[src/rtl/sccb_target.sv]
`default_nettype none
// ============================================================================
//  Module   : sccb_target
//  Purpose  : SCCB target (responder) with OV5640-style 16-bit register
//             addressing. Decodes 3-phase writes and 2-phase write / 2-phase
//             read sequences. Writes and read requests are presented on a
//             simple register port.
//  Ports    : sys_clk, sys_rst       - system clock, sync active-high reset
//             sccb_sioc, sccb_siod_i - asynchronous bus line levels
//             sccb_siod_oe           - 1 = pull SIOD low (open drain)
//             wr_en/wr_addr/wr_data  - one-cycle register write strobe
//             rd_addr/rd_data        - address pointer and its contents
//             busy                   - transaction in progress
//  Revision : 1.0 - initial release
// ============================================================================
module sccb_target #(
    parameter logic [6:0] DEV_ID = 7'h3C
) (
    input  logic        sys_clk,
    input  logic        sys_rst,
    input  logic        sccb_sioc,
    input  logic        sccb_siod_i,
    output logic        sccb_siod_oe,
    output logic        wr_en,
    output logic [15:0] wr_addr,
    output logic [7:0]  wr_data,
    output logic [15:0] rd_addr,
    input  logic [7:0]  rd_data,
    output logic        busy
);

    typedef enum logic [3:0] {
        S_IDLE    = 4'd0,
        S_DEV     = 4'd1,
        S_ACK_DEV = 4'd2,
        S_ADDR_H  = 4'd3,
        S_ACK_H   = 4'd4,
        S_ADDR_L  = 4'd5,
        S_ACK_L   = 4'd6,
        S_WDATA   = 4'd7,
        S_ACK_W   = 4'd8,
        S_RDATA   = 4'd9,
        S_RACK    = 4'd10,
        S_IGNORE  = 4'd11
    } state_t;

    // [0],[1] form the synchronizer; [2] is the edge-detect history.
    logic [2:0]  r_sioc_sync_q, w_sioc_sync_d;
    logic [2:0]  r_siod_sync_q, w_siod_sync_d;
    state_t      r_state_q,     w_state_d;
    logic [3:0]  r_bit_cnt_q,   w_bit_cnt_d;
    logic [7:0]  r_shift_q,     w_shift_d;
    logic        r_is_read_q,   w_is_read_d;
    logic        r_oe_q,        w_oe_d;
    logic        r_wr_en_q,     w_wr_en_d;
    logic [15:0] r_wr_addr_q,   w_wr_addr_d;
    logic [7:0]  r_wr_data_q,   w_wr_data_d;
    logic [15:0] r_rd_addr_q,   w_rd_addr_d;
    logic        r_busy_q,      w_busy_d;

    logic w_sioc_high, w_siod_lvl;
    logic w_sioc_rise, w_sioc_fall;
    logic w_start, w_stop;

    assign w_sioc_high = r_sioc_sync_q[1];
    assign w_siod_lvl  = r_siod_sync_q[1];
    assign w_sioc_rise =  r_sioc_sync_q[1] & ~r_sioc_sync_q[2];
    assign w_sioc_fall = ~r_sioc_sync_q[1] &  r_sioc_sync_q[2];
    assign w_start     = ~r_siod_sync_q[1] &  r_siod_sync_q[2] & w_sioc_high;
    assign w_stop      =  r_siod_sync_q[1] & ~r_siod_sync_q[2] & w_sioc_high;

    always_comb begin
        w_sioc_sync_d = {r_sioc_sync_q[1:0], sccb_sioc};
        w_siod_sync_d = {r_siod_sync_q[1:0], sccb_siod_i};
        w_state_d     = r_state_q;
        w_bit_cnt_d   = r_bit_cnt_q;
        w_shift_d     = r_shift_q;
        w_is_read_d   = r_is_read_q;
        w_oe_d        = r_oe_q;
        w_wr_en_d     = 1'b0;
        w_wr_addr_d   = r_wr_addr_q;
        w_wr_data_d   = r_wr_data_q;
        // Post-write increment lands the cycle after the strobe so that
        // wr_addr captures the pre-increment pointer.
        w_rd_addr_d   = r_wr_en_q ? r_rd_addr_q + 16'd1 : r_rd_addr_q;

        // Bus conditions outrank any bit sampled on the same SIOC edge.
        if (w_start) begin
            w_state_d   = S_DEV;
            w_bit_cnt_d = 4'd0;
            w_oe_d      = 1'b0;
        end else if (w_stop) begin
            w_state_d   = S_IDLE;
            w_bit_cnt_d = 4'd0;
            w_oe_d      = 1'b0;
        end else begin
            case (r_state_q)
                S_DEV, S_ADDR_H, S_ADDR_L, S_WDATA: begin
                    if (w_sioc_rise && r_bit_cnt_q != 4'd8) begin
                        w_shift_d   = {r_shift_q[6:0], w_siod_lvl};
                        w_bit_cnt_d = r_bit_cnt_q + 4'd1;
                    end else if (w_sioc_fall && r_bit_cnt_q == 4'd8) begin
                        // Fall ending bit 8: decide the ACK slot.
                        w_bit_cnt_d = 4'd0;
                        w_oe_d      = 1'b1;
                        case (r_state_q)
                            S_DEV: begin
                                if (r_shift_q[7:1] == DEV_ID) begin
                                    w_state_d   = S_ACK_DEV;
                                    w_is_read_d = r_shift_q[0];
                                end else begin
                                    w_state_d = S_IGNORE;
                                    w_oe_d    = 1'b0;
                                end
                            end
                            S_ADDR_H: begin
                                w_state_d          = S_ACK_H;
                                w_rd_addr_d[15:8]  = r_shift_q;
                            end
                            S_ADDR_L: begin
                                w_state_d          = S_ACK_L;
                                w_rd_addr_d[7:0]   = r_shift_q;
                            end
                            default: begin
                                w_state_d   = S_ACK_W;
                                w_wr_en_d   = 1'b1;
                                w_wr_addr_d = r_rd_addr_q;
                                w_wr_data_d = r_shift_q;
                            end
                        endcase
                    end
                end
                // ACK states are entered on a fall, so the next fall is the
                // one that closes the ACK slot.
                S_ACK_DEV: begin
                    if (w_sioc_fall) begin
                        if (r_is_read_q) begin
                            w_state_d   = S_RDATA;
                            w_shift_d   = rd_data;
                            w_oe_d      = ~rd_data[7];
                            w_bit_cnt_d = 4'd0;
                        end else begin
                            w_state_d = S_ADDR_H;
                            w_oe_d    = 1'b0;
                        end
                    end
                end
                S_ACK_H: begin
                    if (w_sioc_fall) begin
                        w_state_d = S_ADDR_L;
                        w_oe_d    = 1'b0;
                    end
                end
                S_ACK_L, S_ACK_W: begin
                    if (w_sioc_fall) begin
                        w_state_d = S_WDATA;
                        w_oe_d    = 1'b0;
                    end
                end
                S_RDATA: begin
                    if (w_sioc_rise && r_bit_cnt_q != 4'd8) begin
                        w_bit_cnt_d = r_bit_cnt_q + 4'd1;
                    end else if (w_sioc_fall && r_bit_cnt_q == 4'd8) begin
                        w_state_d   = S_RACK;
                        w_oe_d      = 1'b0;
                        w_bit_cnt_d = 4'd0;
                    end else if (w_sioc_fall && r_bit_cnt_q != 4'd0) begin
                        w_shift_d = {r_shift_q[6:0], 1'b0};
                        w_oe_d    = ~r_shift_q[6];
                    end
                end
                S_RACK: begin
                    // Rise samples the master's ACK; a later fall (reached
                    // only after an ACK) starts the next read byte.
                    if (w_sioc_rise) begin
                        if (w_siod_lvl) begin
                            w_state_d = S_IGNORE;
                        end else begin
                            w_rd_addr_d = r_rd_addr_q + 16'd1;
                        end
                    end else if (w_sioc_fall) begin
                        w_state_d   = S_RDATA;
                        w_shift_d   = rd_data;
                        w_oe_d      = ~rd_data[7];
                        w_bit_cnt_d = 4'd0;
                    end
                end
                default: ;
            endcase
        end

        w_busy_d = (w_state_d != S_IDLE);
    end

    always_ff @(posedge sys_clk) begin
        if (sys_rst) begin
            r_sioc_sync_q <= 3'b111;
            r_siod_sync_q <= 3'b111;
            r_state_q     <= S_IDLE;
            r_bit_cnt_q   <= 4'd0;
            r_shift_q     <= 8'h00;
            r_is_read_q   <= 1'b0;
            r_oe_q        <= 1'b0;
            r_wr_en_q     <= 1'b0;
            r_wr_addr_q   <= 16'h0000;
            r_wr_data_q   <= 8'h00;
            r_rd_addr_q   <= 16'h0000;
            r_busy_q      <= 1'b0;
        end else begin
            r_sioc_sync_q <= w_sioc_sync_d;
            r_siod_sync_q <= w_siod_sync_d;
            r_state_q     <= w_state_d;
            r_bit_cnt_q   <= w_bit_cnt_d;
            r_shift_q     <= w_shift_d;
            r_is_read_q   <= w_is_read_d;
            r_oe_q        <= w_oe_d;
            r_wr_en_q     <= w_wr_en_d;
            r_wr_addr_q   <= w_wr_addr_d;
            r_wr_data_q   <= w_wr_data_d;
            r_rd_addr_q   <= w_rd_addr_d;
            r_busy_q      <= w_busy_d;
        end
    end

    assign sccb_siod_oe = r_oe_q;
    assign wr_en        = r_wr_en_q;
    assign wr_addr      = r_wr_addr_q;
    assign wr_data      = r_wr_data_q;
    assign rd_addr      = r_rd_addr_q;
    assign busy         = r_busy_q;

endmodule
`default_nettype wire

[config.mk]
export PLATFORM = ihp-sg13g2
export DESIGN_NAME = sccb_target
export DESIGN_NICKNAME = d
export VERILOG_FILES = /design/src/rtl/sccb_target.sv
export SDC_FILE = /design/constraint.sdc
export NUM_CORES = 1
export LEC_CHECK = 0
export BUFFER_PORTS_ARGS = -buffer_cell sg13g2_buf_2
export CAP_MARGIN = 20
export CORE_MARGIN = 35
export CORE_UTILIZATION = 60
export CTS_CLUSTER_SIZE = 7
export DETAILED_ROUTE_END_ITERATION = 10
export PLACE_DENSITY = 0.83
export SETUP_SLACK_MARGIN = 0.15
export SYNTH_ARGS = -nofsm -noshare
export SYNTH_HDL_FRONTEND = slang
export SYNTH_SLANG_ARGS = --single-unit
[constraint.sdc]
create_clock -name sys_clk -period 1.7 [get_ports sys_clk]
set_input_delay 0.085 -clock sys_clk [delete_from_list [all_inputs] [get_ports sys_clk]]
set_output_delay 0.085 -clock sys_clk [all_outputs]
set_load 0.1 [all_outputs]
[ihp-sg13g2_excerpts/config.mk]
# Excerpt of ihp-sg13g2/config.mk
# A value set with ?= is a default, which the design's own settings replace.
export DONT_USE_CELLS += \
sg13g2_lgcp_1 \
sg13g2_sighold \
sg13g2_slgcp_1 \
sg13g2_dfrbp_2
export CORE_MARGIN ?= 17.5
export PLACE_DENSITY ?= 0.65
export MIN_ROUTING_LAYER    ?= Metal2
export MAX_ROUTING_LAYER    ?= Metal5
[ihp-sg13g2_excerpts/tech.lef]
# Excerpt of ihp-sg13g2/lef/sg13g2_tech.lef
LAYER Metal1
  TYPE ROUTING ;
  DIRECTION HORIZONTAL ;
  PITCH 0.42 ;
  WIDTH 0.16 ;
END Metal1
LAYER Metal2
  TYPE ROUTING ;
  DIRECTION VERTICAL ;
  PITCH 0.48 ;
  WIDTH 0.20 ;
END Metal2
LAYER Metal3
  TYPE ROUTING ;
  DIRECTION HORIZONTAL ;
  PITCH 0.42 ;
  WIDTH 0.20 ;
END Metal3
LAYER Metal4
  TYPE ROUTING ;
  DIRECTION VERTICAL ;
  PITCH 0.48 ;
  WIDTH 0.20 ;
END Metal4
LAYER Metal5
  TYPE ROUTING ;
  DIRECTION HORIZONTAL ;
  PITCH 0.42 ;
  WIDTH 0.20 ;
END Metal5
# Excerpt of ihp-sg13g2/lef/sg13g2_stdcell.lef
SITE CoreSite
  CLASS CORE ;
  SIZE 0.48 BY 3.78 ;
END CoreSite
[ihp-sg13g2_excerpts/setRC.tcl]
# Excerpt of ihp-sg13g2/setRC.tcl
# Resistance in kohm and capacitance in pF, per um of wire. Final timing uses extracted values instead.
set_layer_rc -layer Metal2 -resistance 2.53519E-03 -capacitance 1.69121E-04
set_layer_rc -layer Metal3 -resistance 1.54329E-03 -capacitance 1.82832E-04
set_layer_rc -layer Metal4 -resistance 6.31424E-04 -capacitance 1.66454E-04
set_layer_rc -layer Metal5 -resistance 6.84051E-04 -capacitance 8.57431E-05
set_wire_rc -signal -resistance 2.07259E-03 -capacitance 1.73072E-04
set_wire_rc -clock -resistance 2.48603E-03 -capacitance 1.44812E-04
[ihp-sg13g2_excerpts/cells.lib]
/* Excerpt of the cell library that the flow read, with its values unchanged. It holds, for a
   selection of cell families, the type with the most instances after synthesis (run 1). Some cells
   of the worst setup path after synthesis (run 1) are included. Delay tables are given for some
   arcs of that path, cut to the rows and columns near its slews and loads. Of an arc's conditions,
   only those that set its delay on the path are kept. Other cells, attributes and tables are
   omitted. */
/* ihp-sg13g2/lib/sg13g2_stdcell_typ_1p20V_25C.lib */
library (sg13g2_stdcell_typ_1p20V_25C) {
  delay_model : table_lookup;
  capacitive_load_unit (1,pf);
  leakage_power_unit : "1pW";
  time_unit : "1ns";
  voltage_unit : "1V";
  nom_temperature : 25;
  nom_voltage : 1.2;
  operating_conditions (sg13g2_stdcell_typ_1p20V_25C) {
    process : 1;
    temperature : 25;
    voltage : 1.2;
  }
  lu_table_template (TIMING_DELAY_7x7ds1) {
    variable_1 : input_net_transition;
    variable_2 : total_output_net_capacitance;
  }
  cell (sg13g2_a21o_1) {
    area : 12.7008;
    pin (X) {
      direction : "output";
      function : "((A1*A2)+B1)";
      max_capacitance : 0.3;
      timing () {
        related_pin : "B1";
        timing_sense : positive_unate;
        timing_type : combinational;
        when : "(A1 * !A2)";
        cell_rise (TIMING_DELAY_7x7ds1) {
          index_1 ("0.0186, 0.0966, 0.174");
          index_2 ("0.001, 0.0234");
          values ( \
            "0.0528939, 0.119182", \
            "0.0869486, 0.154797", \
            "0.1082, 0.178382" \
          );
        }
      }
    }
    pin (A1) {
      direction : "input";
      capacitance : 0.00271758;
      rise_capacitance : 0.00270998;
      fall_capacitance : 0.00272519;
    }
    pin (A2) {
      direction : "input";
      capacitance : 0.00280734;
      rise_capacitance : 0.00285139;
      fall_capacitance : 0.00276328;
    }
    pin (B1) {
      direction : "input";
      capacitance : 0.00263163;
      rise_capacitance : 0.00269596;
      fall_capacitance : 0.00256731;
    }
  }
  cell (sg13g2_a21oi_1) {
    area : 9.072;
    cell_leakage_power : 114.477;
    pin (Y) {
      direction : "output";
      function : "!((A1*A2)+B1)";
      max_capacitance : 0.3;
    }
    pin (A1) {
      direction : "input";
      capacitance : 0.00301392;
      rise_capacitance : 0.00298592;
      fall_capacitance : 0.00304192;
    }
    pin (A2) {
      direction : "input";
      capacitance : 0.00304949;
      rise_capacitance : 0.00309582;
      fall_capacitance : 0.00300316;
    }
    pin (B1) {
      direction : "input";
      capacitance : 0.00287829;
      rise_capacitance : 0.0029488;
      fall_capacitance : 0.00280779;
    }
  }
  cell (sg13g2_buf_8) {
    area : 23.5872;
    pin (X) {
      direction : "output";
      function : "A";
      max_capacitance : 2.4;
      timing () {
        related_pin : "A";
        timing_sense : positive_unate;
        timing_type : combinational;
        cell_rise (TIMING_DELAY_7x7ds1) {
          index_1 ("0.174, 0.3294, 0.6408");
          index_2 ("0.001, 0.1872, 0.312");
          values ( \
            "0.118276, 0.194256, 0.23788", \
            "0.153844, 0.234287, 0.277558", \
            "0.202884, 0.292883, 0.335451" \
          );
        }
      }
    }
    pin (A) {
      direction : "input";
      capacitance : 0.00856578;
      rise_capacitance : 0.00870885;
      fall_capacitance : 0.00842272;
    }
  }
  cell (sg13g2_dfrbpq_1) {
    area : 48.9888;
    cell_leakage_power : 510.516;
    pin (Q) {
      direction : "output";
      function : "IQ";
      max_capacitance : 0.3;
      timing () {
        related_pin : "CLK";
        timing_sense : non_unate;
        timing_type : rising_edge;
        cell_rise (TIMING_DELAY_7x7ds1) {
          index_1 ("0.0186, 0.0966");
          index_2 ("0.108, 0.18");
          values ( \
            "0.456284, 0.655461", \
            "0.494267, 0.693571" \
          );
        }
      }
    }
    pin (CLK) {
      direction : "input";
      capacitance : 0.00276968;
      rise_capacitance : 0.00296935;
      fall_capacitance : 0.00253673;
    }
    pin (D) {
      direction : "input";
      capacitance : 0.00141962;
      rise_capacitance : 0.00140953;
      fall_capacitance : 0.00142972;
    }
    pin (RESET_B) {
      direction : "input";
      capacitance : 0.00508666;
      rise_capacitance : 0.00509659;
      fall_capacitance : 0.00507838;
    }
    ff (IQ,IQN) {
      clear : "RESET_B'";
      clocked_on : "CLK";
      next_state : "D";
    }
  }
  cell (sg13g2_nand2_1) {
    area : 7.2576;
    cell_leakage_power : 81.2456;
    pin (Y) {
      direction : "output";
      function : "!(A*B)";
      max_capacitance : 0.3;
    }
    pin (A) {
      direction : "input";
      capacitance : 0.00288593;
      rise_capacitance : 0.00292764;
      fall_capacitance : 0.00284422;
    }
    pin (B) {
      direction : "input";
      capacitance : 0.00297812;
      rise_capacitance : 0.00309603;
      fall_capacitance : 0.0028602;
    }
  }
  cell (sg13g2_nand4_1) {
    area : 10.8864;
    pin (Y) {
      direction : "output";
      function : "!(A*B*C*D)";
      max_capacitance : 0.3;
      timing () {
        related_pin : "D";
        timing_sense : negative_unate;
        timing_type : combinational;
        cell_fall (TIMING_DELAY_7x7ds1) {
          index_1 ("0.0186, 0.0966, 0.174");
          index_2 ("0.001, 0.0234");
          values ( \
            "0.0829563, 0.26089", \
            "0.108794, 0.289985", \
            "0.1265, 0.313436" \
          );
        }
      }
    }
    pin (A) {
      direction : "input";
      capacitance : 0.00287103;
      rise_capacitance : 0.00290247;
      fall_capacitance : 0.00283958;
    }
    pin (B) {
      direction : "input";
      capacitance : 0.00301034;
      rise_capacitance : 0.00310698;
      fall_capacitance : 0.00291369;
    }
    pin (C) {
      direction : "input";
      capacitance : 0.00302907;
      rise_capacitance : 0.00313842;
      fall_capacitance : 0.00291972;
    }
    pin (D) {
      direction : "input";
      capacitance : 0.00299934;
      rise_capacitance : 0.00312127;
      fall_capacitance : 0.00287742;
    }
  }
  cell (sg13g2_nor3_2) {
    area : 16.3296;
    pin (Y) {
      direction : "output";
      function : "!(A+B+C)";
      max_capacitance : 0.6;
      timing () {
        related_pin : "B";
        timing_sense : negative_unate;
        timing_type : combinational;
        cell_rise (TIMING_DELAY_7x7ds1) {
          index_1 ("0.0966, 0.174, 0.3294, 0.6408");
          index_2 ("0.001, 0.0468");
          values ( \
            "0.0892436, 0.298488", \
            "0.103805, 0.324675", \
            "0.121817, 0.374676", \
            "0.144463, 0.459076" \
          );
        }
      }
    }
    pin (A) {
      direction : "input";
      capacitance : 0.00575969;
      rise_capacitance : 0.00569391;
      fall_capacitance : 0.00582547;
    }
    pin (B) {
      direction : "input";
      capacitance : 0.0057518;
      rise_capacitance : 0.00575015;
      fall_capacitance : 0.00575344;
    }
    pin (C) {
      direction : "input";
      capacitance : 0.00557185;
      rise_capacitance : 0.00574315;
      fall_capacitance : 0.00540054;
    }
  }
  cell (sg13g2_o21ai_1) {
    area : 9.072;
    cell_leakage_power : 126.64;
    pin (Y) {
      direction : "output";
      function : "!((A1+A2)*B1)";
      max_capacitance : 0.3;
    }
    pin (A1) {
      direction : "input";
      capacitance : 0.00337155;
      rise_capacitance : 0.00346418;
      fall_capacitance : 0.00327892;
    }
    pin (A2) {
      direction : "input";
      capacitance : 0.0033406;
      rise_capacitance : 0.00352754;
      fall_capacitance : 0.00315366;
    }
    pin (B1) {
      direction : "input";
      capacitance : 0.00320963;
      rise_capacitance : 0.00329962;
      fall_capacitance : 0.00311964;
    }
  }
  cell (sg13g2_xor2_1) {
    area : 14.5152;
    pin (X) {
      direction : "output";
      function : "(A^B)";
      max_capacitance : 0.3;
      timing () {
        related_pin : "B";
        timing_sense : positive_unate;
        timing_type : combinational;
        when : "!A";
        cell_fall (TIMING_DELAY_7x7ds1) {
          index_1 ("0.174, 0.3294");
          index_2 ("0.001, 0.0234");
          values ( \
            "0.133433, 0.197358", \
            "0.163567, 0.230612" \
          );
        }
      }
    }
    pin (A) {
      direction : "input";
      capacitance : 0.00574527;
      rise_capacitance : 0.00581365;
      fall_capacitance : 0.00567688;
    }
    pin (B) {
      direction : "input";
      capacitance : 0.00513561;
      rise_capacitance : 0.00521677;
      fall_capacitance : 0.00505445;
    }
  }
}
======== Word level (Yosys, flattened, before mapping) ========
Cells that the tools add are included.
W data, S select, Z words.
cells by class
  mux-type cells .......................... 56
  add/sub/neg operators ................... 2
  reduce and logical (&&, ||, !) cells .... 20
  bitwise logic cells ..................... 18
  eq/ne operators ......................... 26
operator list
  operator                 number
  $mux W16                 7
  $mux W4                  20
  $mux W8                  10
  $pmux W16 S2             1
  $pmux W8 S4              1
  $pmux W4 S3              2
  $pmux W4 S6              1
  $ne A2 B2 Y1 const B     10
  $add A16 B1 Y16 const B  1
  $eq A4 B3 Y1 const B     4
  $eq A4 B4 Y1 const B     4
  $mux W1                  13
  $not A1 Y1               12
  $reduce_and A6 Y1        2
  $reduce_bool A4 Y1       3
  $reduce_and A11 Y1       1
  $reduce_and A9 Y1        1
  $reduce_or A3 Y1         3
  $eq A4 B2 Y1 const B     2
  $eq A7 B6 Y1 const B     1
  $reduce_and A7 Y1        1
  $and A1 B1 Y1            6
  $reduce_or A6 Y1         1
  $pmux W1 S5              1
  12 further kinds         14
word-level totals
  bits in registers ....................... 66
  word-level logic and storage cells ...... 134

======== Logic depth before layout (Yosys ltp) ========
Gate-level depths: netlist (run 1).
  depth in word-level cells ............... 9
  mapped depth ............................ 10

======== Least setup slack after synthesis (run 1) ========
OpenSTA, ideal clock, no wires.
  path type ............................... register -> register
  from .................................... register r_rd_addr_q[10], in the netlist rd_addr[10]
  to ...................................... register r_rd_addr_q[15], in the netlist rd_addr[15]
  setup time .............................. 0.117 ns
  slack ................................... 0.074 ns
  data arrival time ....................... 1.509 ns
  buffers on the path ..................... 1
  stages on the path, launching flop included .. 8
  path through ............................ dfrbpq_1 buf_8 nand4_1 nor3_2 nand4_1 xor2_1 a22oi_1 a21o_1
between the ends
  word-level cells in the longest chain between the ends .. 8
  elaborated cells on any way between the ends .. 10
ends and longest elaborated chain
  item                      line     RTL
  start: declaration        58       logic [15:0] r_rd_addr_q, w_rd_addr_d;
  start signal: assignment  220      r_rd_addr_q <= w_rd_addr_d;
  $add A16 B1 Y16 (*)       85, 179
  $mux W16                  85       w_rd_addr_d = r_wr_en_q ? r_rd_addr_q + 16'd1 : r_rd_addr_q;
  $mux W8                   106      case (r_state_q)
  $mux W16                  102      end else if (w_sioc_fall && r_bit_cnt_q == 4'd8) begin
  $mux W16                  99       if (w_sioc_rise && r_bit_cnt_q != 4'd8) begin
  $pmux W16 S2              97       case (r_state_q)
  $mux W16                  92       end else if (w_stop) begin
  $mux W16 (*)              88       if (w_start) begin
Every way passes the cells marked *; elsewhere a longest branch is shown, timed or not.
A chain may end at the register's enable or synchronous reset.

======== Worst setup path after layout (run 1) ========
  from .................................... register r_bit_cnt_q[1]
  to ...................................... register r_rd_addr_q[11], in the netlist rd_addr[11]
between the ends
  word-level cells in the longest chain between the ends .. 7
  elaborated cells on any way between the ends .. 9
ends and longest elaborated chain
  item                      line  RTL
  start: declaration        51    logic [3:0] r_bit_cnt_q, w_bit_cnt_d;
  start signal: assignment  213   r_bit_cnt_q <= w_bit_cnt_d;
  $eq A4 B4 Y1              102
  $logic_and A1 B1 Y1       102
  $mux W16                  102
  $mux W16 (*)              99
  $pmux W16 S2 (*)          97
  $mux W16 (*)              92
  $mux W16 (*)              88
Marked as above.

======== The excerpt's cells in the synthesized netlist (run 1) ========
instances and area
  library cell                   number  total area (um^2)
  nand2_1                        75      544.3
  dfrbpq_1                       66      3233.3
  a21oi_1                        51      462.7
  o21ai_1                        39      353.8
  buf_8                          14      330.2
  nand4_1                        11      119.8
  a21o_1                         6       76.2
  xor2_1                         5       72.6
  nor3_2                         3       49.0
  types not in the excerpt (26)  273     2864.4
  all cells                      543     8106.2

======== Worst setup path after synthesis (run 1), arc by arc ========
OpenSTA, ideal clock, no wires.
start of the path
  path type ............................... register -> register
  clock arrival at the launching flip-flop .. 0.0000 ns
arcs
  library cell  timing arc  transitions   input transition (ns)  load capacitance (pF)  cell delay (ns)
  dfrbpq_1      CLK -> Q    rise -> rise  0.0000                 0.1087                 0.4492
  buf_8         A -> X      rise -> rise  0.4451                 0.0200                 0.1807
  nand4_1       D -> Y      rise -> fall  0.0425                 0.0200                 0.2423
  nor3_2        B -> Y      fall -> rise  0.3130                 0.0062                 0.1484
  nand4_1       D -> Y      rise -> fall  0.1099                 0.0082                 0.1702
  xor2_1        B -> X      fall -> fall  0.1910                 0.0030                 0.1426
  a22oi_1       A2 -> Y     fall -> rise  0.0926                 0.0027                 0.1001
  a21o_1        B1 -> X     rise -> rise  0.0687                 0.0014                 0.0760
end of the path
  data arrival time ....................... 1.5093 ns
  required time ........................... 1.5830 ns
  slack ................................... 0.0737 ns

==> summary.json, run 1 <==
{
  "dieHeight": {"value": 186, "unit": "µm"},
  "global_route.overflow_total": {"value": 0},
  "cts.sinks": {"value": 66},
  "insertedDiodeCount": {"value": 0},
  "h-tree-depth": {"value": 4},
  "wl_metal4": {"value": 1200, "unit": "µm"},
  "first_global_vias": {"value": 4071},
  "cts.root.buffer_cell": {"value": "buf_4"},
  "vdd.ir_drop.worst": {"value": 4.13, "unit": "mV"},
  "postLayoutCellArea": {"value": 9280, "unit": "µm²"},
  "gp_congestion": {"value": 0.500},
  "most_common_library_cell_in_the_layout_ignoring_fill_and_taps": {"value": "nand2_1"},
  "final_layout_size_suffix_gt1_share": {"value": 17.2, "unit": "%"},
  "timing_max_transition_violations_final": {"value": 0},
  "core-area": {"value": 13200, "unit": "µm²"},
  "starting_utilization_of_the_core_area": {"value": 61.5, "unit": "%"},
  "max_slew.worst_pin.slew": {"value": 0.335, "unit": "ns"},
  "num_io_pins": {"value": 55},
  "grt_util_overall": {"value": 6.67, "unit": "%"},
  "route.layer.metal2.wl": {"value": 8960, "unit": "µm"},
  "max_cap_viol": {"value": 0},
  "timing.setup.tns": {"value": 0, "unit": "ns"},
  "drv_fanout": {"value": 1},
  "post_drt_antenna_nets": {"value": 0},
  "area_delta_synth_final": {"value": 14.4, "unit": "%"},
  "synth_sequential_area_ratio": {"value": 39.9, "unit": "%"},
  "critPathArrivalTime": {"value": 1.68, "unit": "ns"},
  "failing_checks": {"value": "max-fanout violations"},
  "grt_max_degree": {"value": 17},
  "cts_tree": {"value": "done"},
  "cell_count_after_synthesis": {"value": 543},
  "n_tap_cell": {"value": 0},
  "vias": {"value": 4289},
  "grt_setup_unrepaired": {"value": "false"},
  "worst-setup-path-type": {"value": "reg -> reg"},
  "fin_total_pwr": {"value": 0.00343, "unit": "W"},
  "via_per_inst": {"value": 6.14},
  "clock_slew_seen_by_the_registers_of_the_worst_setup_and_hold_paths": {"value": 0.03, "unit": "ns"},
  "post-route-drc-count": {"value": 0},
  "routed_wl": {"value": 17500, "unit": "µm"},
  "postSynthRegisterBits": {"value": 66},
  "share_of_the_cycle_needed_by_the_critical_path_after_routing": {"value": 86.3, "unit": "%"},
  "place_hpwl": {"value": 13700, "unit": "µm"},
  "maxClockFrequency": {"value": 682, "unit": "MHz"},
  "rows": {"value": 30},
  "fin_worst_skew": {"value": 0.00984, "unit": "ns"},
  "cp.required": {"value": 1.92, "unit": "ns"},
  "timing.critical_path.fanout_max": {"value": 7},
  "power_density": {"value": 370, "unit": "nW/µm²"},
  "worst_setup_path_end_kind": {"value": "flop"},
  "port_buf_inserts": {"value": 54},
  "synth_area_per_cell": {"value": 14.9, "unit": "µm²"},
  "layout_common_cells": {"value": "nand2_1, tiehi, buf_2"},
  "yosysWarningCount": {"value": 1},
  "critPathLaunchType": {"value": "flop"},
  "wl_metal3": {"value": 7310, "unit": "µm"},
  "num-fill-cells": {"value": 646},
  "clk-insertion-delay-late": {"value": 0.34, "unit": "ns"},
  "design.die.area": {"value": 34700, "unit": "µm²"},
  "status": {"value": "complete, but fails checks"},
  "leakage": {"value": 293, "unit": "nW"},
  "worst_slew_margin_rel": {"value": 86.6, "unit": "%"},
  "worst_hold_path_class": {"value": "in -> reg"},
  "wl_per_cell": {"value": 25.0, "unit": "µm"},
  "grt_pass1_wl": {"value": 26600, "unit": "µm"},
  "die_w": {"value": 186, "unit": "µm"},
  "final_hold_viol_count": {"value": 0},
  "clock_path_buffers": {"value": 2},
  "num-nets-final": {"value": 699},
  "setup_viol": {"value": 0},
  "post_synth_num_cell_types": {"value": 35},
  "detail_route.iter0.violations": {"value": 290},
  "fin_crit": {"value": 1.47, "unit": "ns"},
  "antenna_found_initial": {"value": 0},
  "cts-buffers-inserted": {"value": 17},
  "postPlaceCellArea": {"value": 8670, "unit": "µm²"},
  "synth_area": {"value": 8110, "unit": "µm²"},
  "drt_pre_antenna_iters": {"value": 4}
}
-- cell type report --
class	instances	area (µm²)	area share, %
Inverter	13	70.8	0.763
Multi-Input combinational cell	411	4050	43.6
Tie cell	66	479	5.16
Timing Repair Buffer	112	965	10.4
Clock inverter	14	76.2	0.821
Clock buffer	17	392	4.22
Sequential cell	66	3250	35.0
-- flip-flops by register name, summed over array words and instances (netlist names) --
signal         count
sccb_siod_oe       1
r_bit_cnt_q        4
wr_data            8
r_state_q          4
rd_addr           16
wr_en              1
r_siod_sync_q      3
r_is_read_q        1
r_sioc_sync_q      3
wr_addr           16
r_shift_q          8
busy               1
-- per-stage QoR --
| stage | std cells | hold slack (ns) | util, % | worst slack (ns) |
|---|---|---|---|---|
| final | 699 | 0.0379 | 70.4 | 0.233 |
| after global routing | 699 | 0.00777 | 70.4 | 0.145 |
| after CTS | 691 | 0.0253 | 69.7 | 0.190 |
| after detailed placement | 658 | 0.253 | 65.8 | 0.179 |
| after global placement | 658 | 0.252 | 65.8 | 0.235 |
| after floorplan | 608 | 0.190 | - | 0.171 |
-- routing by layer --
layer / global-route usage (%) / vias up / part of all wire [%]
Metal1: - / 2139 / -
Metal2: 17.4 / 1927 / 51
Metal4: 0.0642 / 6 / 6.9
Metal3: 10.0 / 217 / 42
Metal5: 0 / - / 0.15
-- report_power, final --
part	internal, W	switching [W]	total (W)
clock	0.000734	0.000472	0.00121
combinational	0.0000385	0.0000825	0.000121
sequential	0.00210	0.00000637	0.00210
-- cell usage after synthesis (all sizes together) --
| cell type | count | area (µm²) |
|---|---|---|
| or2 | 14 | 127 |
| xor2 | 5 | 72.6 |
| nand2 | 85 | 653 |
| nor4 | 7 | 109 |
| and2 | 15 | 136 |
| dfrbpq | 66 | 3230 |
| nor2 | 34 | 269 |
| xnor2 | 17 | 247 |
| and4 | 2 | 29.0 |
| nand3 | 27 | 245 |
| o21ai | 39 | 354 |
| nor3 | 13 | 140 |
| nand4 | 11 | 120 |
| nor2b | 11 | 99.8 |
| mux2 | 9 | 163 |
| nand2b | 25 | 227 |
| a21o | 6 | 76.2 |
| or3 | 3 | 38.1 |
| tiehi | 1 | 7.26 |
| and3 | 5 | 63.5 |
| a22oi | 15 | 163 |
| a221oi | 7 | 102 |
| a21oi | 59 | 579 |
| nand3b | 2 | 25.4 |
| buf | 52 | 758 |
| inv | 13 | 70.8 |
-- path summary, 6_finish.rpt --
| kind | to | cells after the start | from | slack [ns] |
|---|---|---|---|---|
| worst min-delay path | r_shift_q[0] | 4 | rd_data[0] | 0.04 |
| worst max-delay path | rd_addr[11] | 6 | r_bit_cnt_q[1] | 0.23 |
| worst min register to register | r_siod_sync_q[1] | 1 | r_siod_sync_q[0] | 0.29 |
| worst max register to register | rd_addr[11] | 6 | r_bit_cnt_q[1] | 0.23 |
-- cells by family (layout without fill, tap and decap cells) --
group / Yosys count / after routing / synth area share, %
buffers and inverters: 65 / 156 / 10.2
AO/OA/AOI/OAI: 126 / 126 / 15.7
other: 1 / 66 / 0.0895
XOR/XNOR: 22 / 22 / 3.94
multiplexers: 9 / 9 / 2.01
AND/OR/NAND/NOR: 254 / 254 / 28.1
flip-flops: 66 / 66 / 39.9
-- critical path, cell delays in order (launching register included) --
cell	delay (ns)
dfrbpq_1	0.22
or3_1	0.26
or3_1	0.24
a22oi_1	0.28
or2_1	0.15
and3_1	0.13
o21ai_1	0.07
-- what timing repair did --
action	CTS	global route
hold endpoints to repair	2	0
setup buffers	0	8
gates cloned	0	0
setup endpoints to repair	1	34
resized for setup	1	8
pin swaps	0	5
hold buffers	2	0
Note: power is estimated with default switching activity, not from simulation.
==> run 2: changes to the inputs <==
--- a/config.mk
+++ b/config.mk
@@ -8,10 +8,10 @@
 export BUFFER_PORTS_ARGS = -buffer_cell sg13g2_buf_2
 export CAP_MARGIN = 20
 export CORE_MARGIN = 35
-export CORE_UTILIZATION = 60
+export CORE_UTILIZATION = 54
 export CTS_CLUSTER_SIZE = 7
 export DETAILED_ROUTE_END_ITERATION = 10
-export PLACE_DENSITY = 0.83
+export PLACE_DENSITY = 0.79
 export SETUP_SLACK_MARGIN = 0.15
 export SYNTH_ARGS = -nofsm -noshare
 export SYNTH_HDL_FRONTEND = slang
==> constraint.sdc (replaced) <==
create_clock -name sys_clk -period 1.28 [get_ports sys_clk]
set_input_delay 0.064 -clock sys_clk [delete_from_list [all_inputs] [get_ports sys_clk]]
set_output_delay 0.064 -clock sys_clk [all_outputs]
set_load 0.1 [all_outputs]
==> run 2 against run 1 <==
Critical endpoint is now rd_addr[14]. Highest routed layer unchanged. Register-to-register slack got worse by 0.31 ns. Design area increased by 20%. Largest cell class unchanged. Setup slack worse by 0.31 ns. Critical path type unchanged. Maximum frequency is 8.2% higher. The flow finishes with violations (max-fanout violations, negative setup slack).
==> summary.json, run 2 (synthesized netlist as in run 1, its figures left out) <==
{
  "wl_per_cell": {"value": 26.7, "unit": "µm"},
  "fin_crit": {"value": 1.36, "unit": "ns"},
  "vdd.ir_drop.worst": {"value": 13.0, "unit": "mV"},
  "design.die.area": {"value": 37100, "unit": "µm²"},
  "fin_worst_hold_slack": {"value": 0.0252, "unit": "ns"},
  "cts-buffers-inserted": {"value": 17},
  "worst_slew_margin_rel": {"value": 88.8, "unit": "%"},
  "multi_input_comb_area": {"value": 4490, "unit": "µm²"},
  "dieHeight": {"value": 193, "unit": "µm"},
  "dp.cells": {"value": 728},
  "grt_max_degree": {"value": 17},
  "gp_congestion": {"value": 0.519},
  "vias": {"value": 5065},
  "maxClockFrequency": {"value": 738, "unit": "MHz"},
  "timing.reg2reg.setup_slack": {"value": -0.08, "unit": "ns"},
  "failing_checks": {"value": "max-fanout violations, negative setup slack"},
  "die_w": {"value": 193, "unit": "µm"},
  "worstReg2RegStart": {"value": "r_sioc_sync_q[2]"},
  "final.setup.worst_slack": {"value": -0.0753, "unit": "ns"},
  "clk-insertion-delay-late": {"value": 0.34, "unit": "ns"},
  "port_buf_inserts": {"value": 54},
  "cts_tree": {"value": "done"},
  "max_cap_viol": {"value": 0},
  "cts.sinks": {"value": 66},
  "drt_pre_antenna_iters": {"value": 5},
  "clock_slew_seen_by_the_registers_of_the_worst_setup_and_hold_paths": {"value": 0.03, "unit": "ns"},
  "n_tap_cell": {"value": 0},
  "cts.root.buffer_cell": {"value": "buf_4"},
  "area_delta_synth_final": {"value": 37.0, "unit": "%"},
  "num-fill-cells": {"value": 576},
  "worst-setup-path-type": {"value": "reg -> reg"},
  "core-area": {"value": 14300, "unit": "µm²"},
  "routed_wl": {"value": 22000, "unit": "µm"},
  "layout.area.seq": {"value": 3270, "unit": "µm²"},
  "grt_setup_unrepaired": {"value": "true"},
  "place_hpwl": {"value": 14900, "unit": "µm"},
  "num-nets-final": {"value": 825},
  "leakage": {"value": 292, "unit": "nW"},
  "setup_viol": {"value": 30},
  "cp.required": {"value": 1.46, "unit": "ns"},
  "max_stage_delay": {"value": 0.21, "unit": "ns"},
  "setup.worst_path.end": {"value": "rd_addr[14]"},
  "final_cells": {"value": 825},
  "post_drt_antenna_nets": {"value": 0},
  "timing.critical_path.fanout_max": {"value": 7},
  "insertedDiodeCount": {"value": 0},
  "h-tree-depth": {"value": 4},
  "timing.reg2reg.worst_path_depth": {"value": 7},
  "crit_start": {"value": "r_sioc_sync_q[2]"},
  "starting_utilization_of_the_core_area": {"value": 56.5, "unit": "%"},
  "power_density": {"value": 417, "unit": "nW/µm²"},
  "global_route.overflow_total": {"value": 0},
  "layout_common_cells": {"value": "buf_1, buf_2, tiehi"},
  "share_of_the_cycle_needed_by_the_critical_path_after_routing": {"value": 106, "unit": "%"},
  "timing_max_transition_violations_final": {"value": 0},
  "critical-path-slowest-cell": {"value": "dfrbpq_2"},
  "drv_fanout": {"value": 1},
  "post-route-drc-count": {"value": 0},
  "timing.critical_path.cells": {"value": "nand2b_2 -> nor4_2 -> buf_4 -> nand3_1 -> a21oi_1 -> o21ai_1 -> a221oi_1"},
  "antenna_found_initial": {"value": 0},
  "critPathLaunchType": {"value": "flop"},
  "grt_util_overall": {"value": 7.46, "unit": "%"},
  "via_per_inst": {"value": 6.14},
  "num_io_pins": {"value": 55},
  "worst_setup_path_end_kind": {"value": "flop"},
  "final_hold_viol_count": {"value": 0},
  "final_layout_size_suffix_gt1_share": {"value": 33.6, "unit": "%"},
  "clock_path_buffers": {"value": 2},
  "end_of_the_worst_register_to_register_path": {"value": "rd_addr[14]"},
  "first_global_vias": {"value": 4585},
  "status": {"value": "complete, but fails checks"},
  "hp-start": {"value": "rd_data[4]"},
  "most_common_library_cell_in_the_layout_ignoring_fill_and_taps": {"value": "buf_1"},
  "fin_worst_skew": {"value": 0.00282, "unit": "ns"},
  "max_slew.worst_pin.slew": {"value": 0.280, "unit": "ns"},
  "rows": {"value": 31},
  "grt_pass1_wl": {"value": 31500, "unit": "µm"},
  "critPathArrivalTime": {"value": 1.54, "unit": "ns"},
  "detail_route.iter0.violations": {"value": 532},
  "worst_hold_path_class": {"value": "in -> reg"}
}
## run 2: changes by cell type in the layout (fill, tap and decap cells not counted), sizes merged
cell,before,now
buf,127,249
dlygate4sd3,2,6
## run 2: how the worst min path moves through the flow
stage,end,slack (ns),depth (start not counted)
2_1_floorplan,r_sioc_sync_q[0],0.17,1
3_3_place_gp,r_sioc_sync_q[0],0.23,2
3_5_place_dp,r_sioc_sync_q[0],0.23,2
4_1_cts,r_shift_q[4],0.003,4
5_1_grt,r_shift_q[4],0.00003,4
6_report,r_shift_q[4],0.03,4
## run 2: power breakdown
| group | switching [W] | total, W | internal (W) |
|---|---|---|---|
| sequential | 0.00000841 | 0.00280 | 0.00279 |
| clock | 0.000633 | 0.00161 | 0.000975 |
| combinational | 0.000141 | 0.000232 | 0.0000903 |
## run 2: timing repair
action / in CTS / in global routing
hold endpoints to repair: 6 / 0
setup endpoints to repair: 61 / 61
pin swaps: 60 / 49
hold buffers: 6 / 0
resized for setup: 82 / 67
setup buffers: 38 / 22
## run 2: critical path: cells and delay by family, from the launching register on
kind                   cells  cell delay (ns)
AOI/OAI and AO/OA          3             0.41
buffers and inverters      1             0.16
DFF                        1             0.21
and+or+nand+nor            3             0.42
## run 2: area by class of cell
cell class              count  area share (%)
clock buffers              17            3.53
clock inverters            14           0.686
inverters                  13           0.637
multi-input cells         411            40.4
flip-flops and latches     66            29.5
tie cells                  66            4.31
repair buffers            238            21.0
## run 2: stage by stage
step	util, %	setup TNS, ns	setup WS, ns	cell area (µm²)	total power, W
final	77.4	-0.874	-0.0753	11100	0.00463
after global routing	77.4	-3.06	-0.119	11100	0.00478
after CTS	74.1	0	0.0333	10600	0.00463
after detailed placement	65.3	-0.0231	-0.0206	9360	0.00299
after global placement	65.3	-0.0226	-0.0226	9360	0.00298
after floorplan	-	-0.607	-0.146	8680	0.00294
## run 2: layer usage
| metal | GRT usage (%) | vias to the layer above | wire length, µm |
|---|---|---|---|
| Metal1 | - | 2387 | - |
| Metal2 | 19.1 | 2240 | 10600 |
| Metal3 | 11.1 | 410 | 8980 |
| Metal5 | 0 | - | 105 |
| Metal4 | 0.558 | 28 | 2410 |
==> run 3: changes to the inputs <==
==> constraint.sdc (replaced) <==
create_clock -name sys_clk -period 1.28 [get_ports sys_clk]
set_input_delay 0.256 -clock sys_clk [delete_from_list [all_inputs] [get_ports sys_clk]]
set_output_delay 0.256 -clock sys_clk [all_outputs]
set_load 0.1 [all_outputs]
==> run 3 against run 2 <==
The run still ends with max-fanout violations, negative setup slack unresolved. Clock skew increased by 0.0023 ns. Maximum frequency decreased by 7.2%. Count of clock-buffer cells in the layout stayed put. Core utilization up 3.0 points. Critical path depth up 1. First-iteration DRC count fell by 4.5%. Non-clock buffer count grew 3. Setup slack got worse by 0.10 ns. Die area is the same. Hold slack better by 0.060 ns. Register-to-register slack lost 0.10 ns. Total power rose by 0.38%. Largest cell class unchanged.
==> summary.json, run 3 (synthesized netlist as in run 1, its figures left out) <==
{
  "detail_route.iter0.violations": {"value": 508},
  "p_switching": {"value": 0.000807, "unit": "W"},
  "worst_setup_path_end_kind": {"value": "flop"},
  "clock_slew_seen_by_the_registers_of_the_worst_setup_and_hold_paths": {"value": 0.03, "unit": "ns"},
  "grt_setup_unrepaired": {"value": "true"},
  "internal_power": {"value": 0.00385, "unit": "W"},
  "post_drt_antenna_nets": {"value": 0},
  "cts.root.buffer_cell": {"value": "buf_4"},
  "setup_viol": {"value": 56},
  "timing.critical_path.fanout_max": {"value": 3},
  "starting_utilization_of_the_core_area": {"value": 56.5, "unit": "%"},
  "vdd.ir_drop.worst": {"value": 11.3, "unit": "mV"},
  "most_common_library_cell_in_the_layout_ignoring_fill_and_taps": {"value": "buf_1"},
  "die_w": {"value": 193, "unit": "µm"},
  "worst_slew_margin_rel": {"value": 88.8, "unit": "%"},
  "grt_util_overall": {"value": 7.43, "unit": "%"},
  "multi_input_comb_area": {"value": 4530, "unit": "µm²"},
  "port_buf_inserts": {"value": 54},
  "final_hold_viol_count": {"value": 0},
  "drv_fanout": {"value": 1},
  "routed_wl": {"value": 24800, "unit": "µm"},
  "status": {"value": "complete, but fails checks"},
  "clock_path_buffers": {"value": 2},
  "leakage": {"value": 289, "unit": "nW"},
  "timing.critical_path.cells": {"value": "nand4_1 -> buf_1 -> nor3_2 -> buf_1 -> nand4_1 -> xor2_1 -> a22oi_1 -> a21o_1"},
  "place_hpwl": {"value": 14800, "unit": "µm"},
  "max_cap_viol": {"value": 0},
  "grt_max_degree": {"value": 17},
  "final.setup.worst_slack": {"value": -0.180, "unit": "ns"},
  "failing_checks": {"value": "max-fanout violations, negative setup slack"},
  "fin_crit": {"value": 1.46, "unit": "ns"},
  "insertedDiodeCount": {"value": 0},
  "num_io_pins": {"value": 55},
  "fin_worst_skew": {"value": 0.00515, "unit": "ns"},
  "max_stage_delay": {"value": 0.22, "unit": "ns"},
  "power_density": {"value": 403, "unit": "nW/µm²"},
  "sw_frac_of_total": {"value": 17.3, "unit": "%"},
  "cts_tree": {"value": "done"},
  "design.die.area": {"value": 37100, "unit": "µm²"},
  "power_frac_seq": {"value": 60.1, "unit": "%"},
  "timing.reg2reg.setup_slack": {"value": -0.18, "unit": "ns"},
  "globalRoute.busiestLayer": {"value": "Metal2"},
  "grt_pass1_wl": {"value": 31800, "unit": "µm"},
  "num-nets-final": {"value": 828},
  "proportion_of_power_drawn_by_combinational_gates": {"value": 5.0, "unit": "%"},
  "cts.sinks": {"value": 66},
  "dp.cells": {"value": 728},
  "post-route-drc-count": {"value": 0},
  "via_per_inst": {"value": 6.40},
  "fin_total_pwr": {"value": 0.00465, "unit": "W"},
  "grt_util_metal3": {"value": 11.1, "unit": "%"},
  "area_delta_synth_final": {"value": 42.4, "unit": "%"},
  "worst_hold_path_class": {"value": "in -> reg"},
  "critPathArrivalTime": {"value": 1.68, "unit": "ns"},
  "max_slew.worst_pin.slew": {"value": 0.281, "unit": "ns"},
  "n_tap_cell": {"value": 0},
  "drt_pre_antenna_iters": {"value": 5},
  "share_clk_of_total_power": {"value": 35.0, "unit": "%"},
  "dieHeight": {"value": 193, "unit": "µm"},
  "worst-setup-path-type": {"value": "reg -> reg"},
  "layout.area.seq": {"value": 3270, "unit": "µm²"},
  "final_cells": {"value": 828},
  "grtUsagemetal2": {"value": 19.0, "unit": "%"},
  "maxClockFrequency": {"value": 685, "unit": "MHz"},
  "first_global_vias": {"value": 4646},
  "gp_congestion": {"value": 0.526},
  "num-fill-cells": {"value": 506},
  "clk-insertion-delay-late": {"value": 0.34, "unit": "ns"},
  "final_layout_size_suffix_gt1_share": {"value": 36.0, "unit": "%"},
  "cts-buffers-inserted": {"value": 17},
  "rows": {"value": 31},
  "critPathLaunchType": {"value": "flop"},
  "core-area": {"value": 14300, "unit": "µm²"},
  "h-tree-depth": {"value": 4},
  "global_route.usage.metal4": {"value": 0.451, "unit": "%"},
  "layout_common_cells": {"value": "buf_1, buf_2, tiehi"},
  "vias": {"value": 5299},
  "cp.required": {"value": 1.50, "unit": "ns"},
  "wl_per_cell": {"value": 30.0, "unit": "µm"},
  "global_route.overflow_total": {"value": 0},
  "share_of_the_cycle_needed_by_the_critical_path_after_routing": {"value": 114, "unit": "%"},
  "critical-path-slowest-cell": {"value": "nand4_1"},
  "antenna_found_initial": {"value": 0},
  "holdBufCountCts": {"value": 0},
  "timing_max_transition_violations_final": {"value": 0}
}
==> run 3: cell types whose count changed in the layout (fill, tap and decap cells not counted), sizes merged <==
cell	delta
buf	+9
dlygate4sd3	-6
==> run 3: power by group through the flow <==
stage / clock network [W] / registers [W] / logic [W]
final: 0.00163 / 0.00279 / 0.000230
after global routing: 0.00173 / 0.00279 / 0.000243
after CTS: 0.00162 / 0.00279 / 0.000193
after detailed placement: 0 / 0.00282 / 0.000169
after global placement: 0 / 0.00282 / 0.000167
after floorplan: 0 / 0.00282 / 0.000120
==> run 3: worst max-delay path, delay by kind of cell, from the launching register on <==
kind,cells,cell delay (ns)
AND/OR/NAND/NOR,3,0.54
buffers and inverters,2,0.24
AO/OA/AOI/OAI,2,0.21
flip-flops,1,0.19
XOR/XNOR,1,0.16
==> run 3: metrics by stage <==
stage | setup WS, ns | utilization (%) | setup TNS (ns) | instance area, µm² | hold slack, ns
after floorplan | -0.146 | - | -0.607 | 8680 | 0.266
after global placement | -0.0330 | 65.4 | -0.0608 | 9380 | 0.271
after detailed placement | -0.105 | 65.4 | -0.331 | 9380 | 0.281
after CTS | -0.00823 | 76.6 | -0.0126 | 11000 | 0.0771
after global routing | -0.241 | 80.5 | -5.84 | 11500 | 0.0609
final | -0.180 | 80.5 | -3.35 | 11500 | 0.0851
==> run 3: worst paths after layout <==
check | from | end | cells past startpoint
min | sccb_sioc | r_sioc_sync_q[0] | 2
max reg2reg | rd_addr[9] | rd_addr[15] | 8
max | rd_addr[9] | rd_addr[15] | 8
min reg2reg | r_sioc_sync_q[0] | r_sioc_sync_q[1] | 1
==> run 3: cell type report <==
type / count / share of cell area (%)
tie: 66 / 4.15
clock buffer: 17 / 3.40
timing repair buffer: 241 / 23.5
multi-input combinational: 411 / 39.3
clock inverter: 14 / 0.660
inverter: 13 / 0.629
sequential: 66 / 28.3
==> run 3: what timing repair did <==
item | CTS | global route
setup buffers | 40 | 29
pin swaps | 73 | 67
gates resized for setup | 144 | 61
endpoints found under the setup margin | 68 | 70
==> run 3: layer usage <==
metal / routed length [µm] / part of all wire, % / vias up
Metal5: 123 / 0.50 / -
Metal4: 3620 / 15 / 20
Metal1: - / - / 2401
Metal2: 11400 / 46 / 2379
Metal3: 9730 / 39 / 499
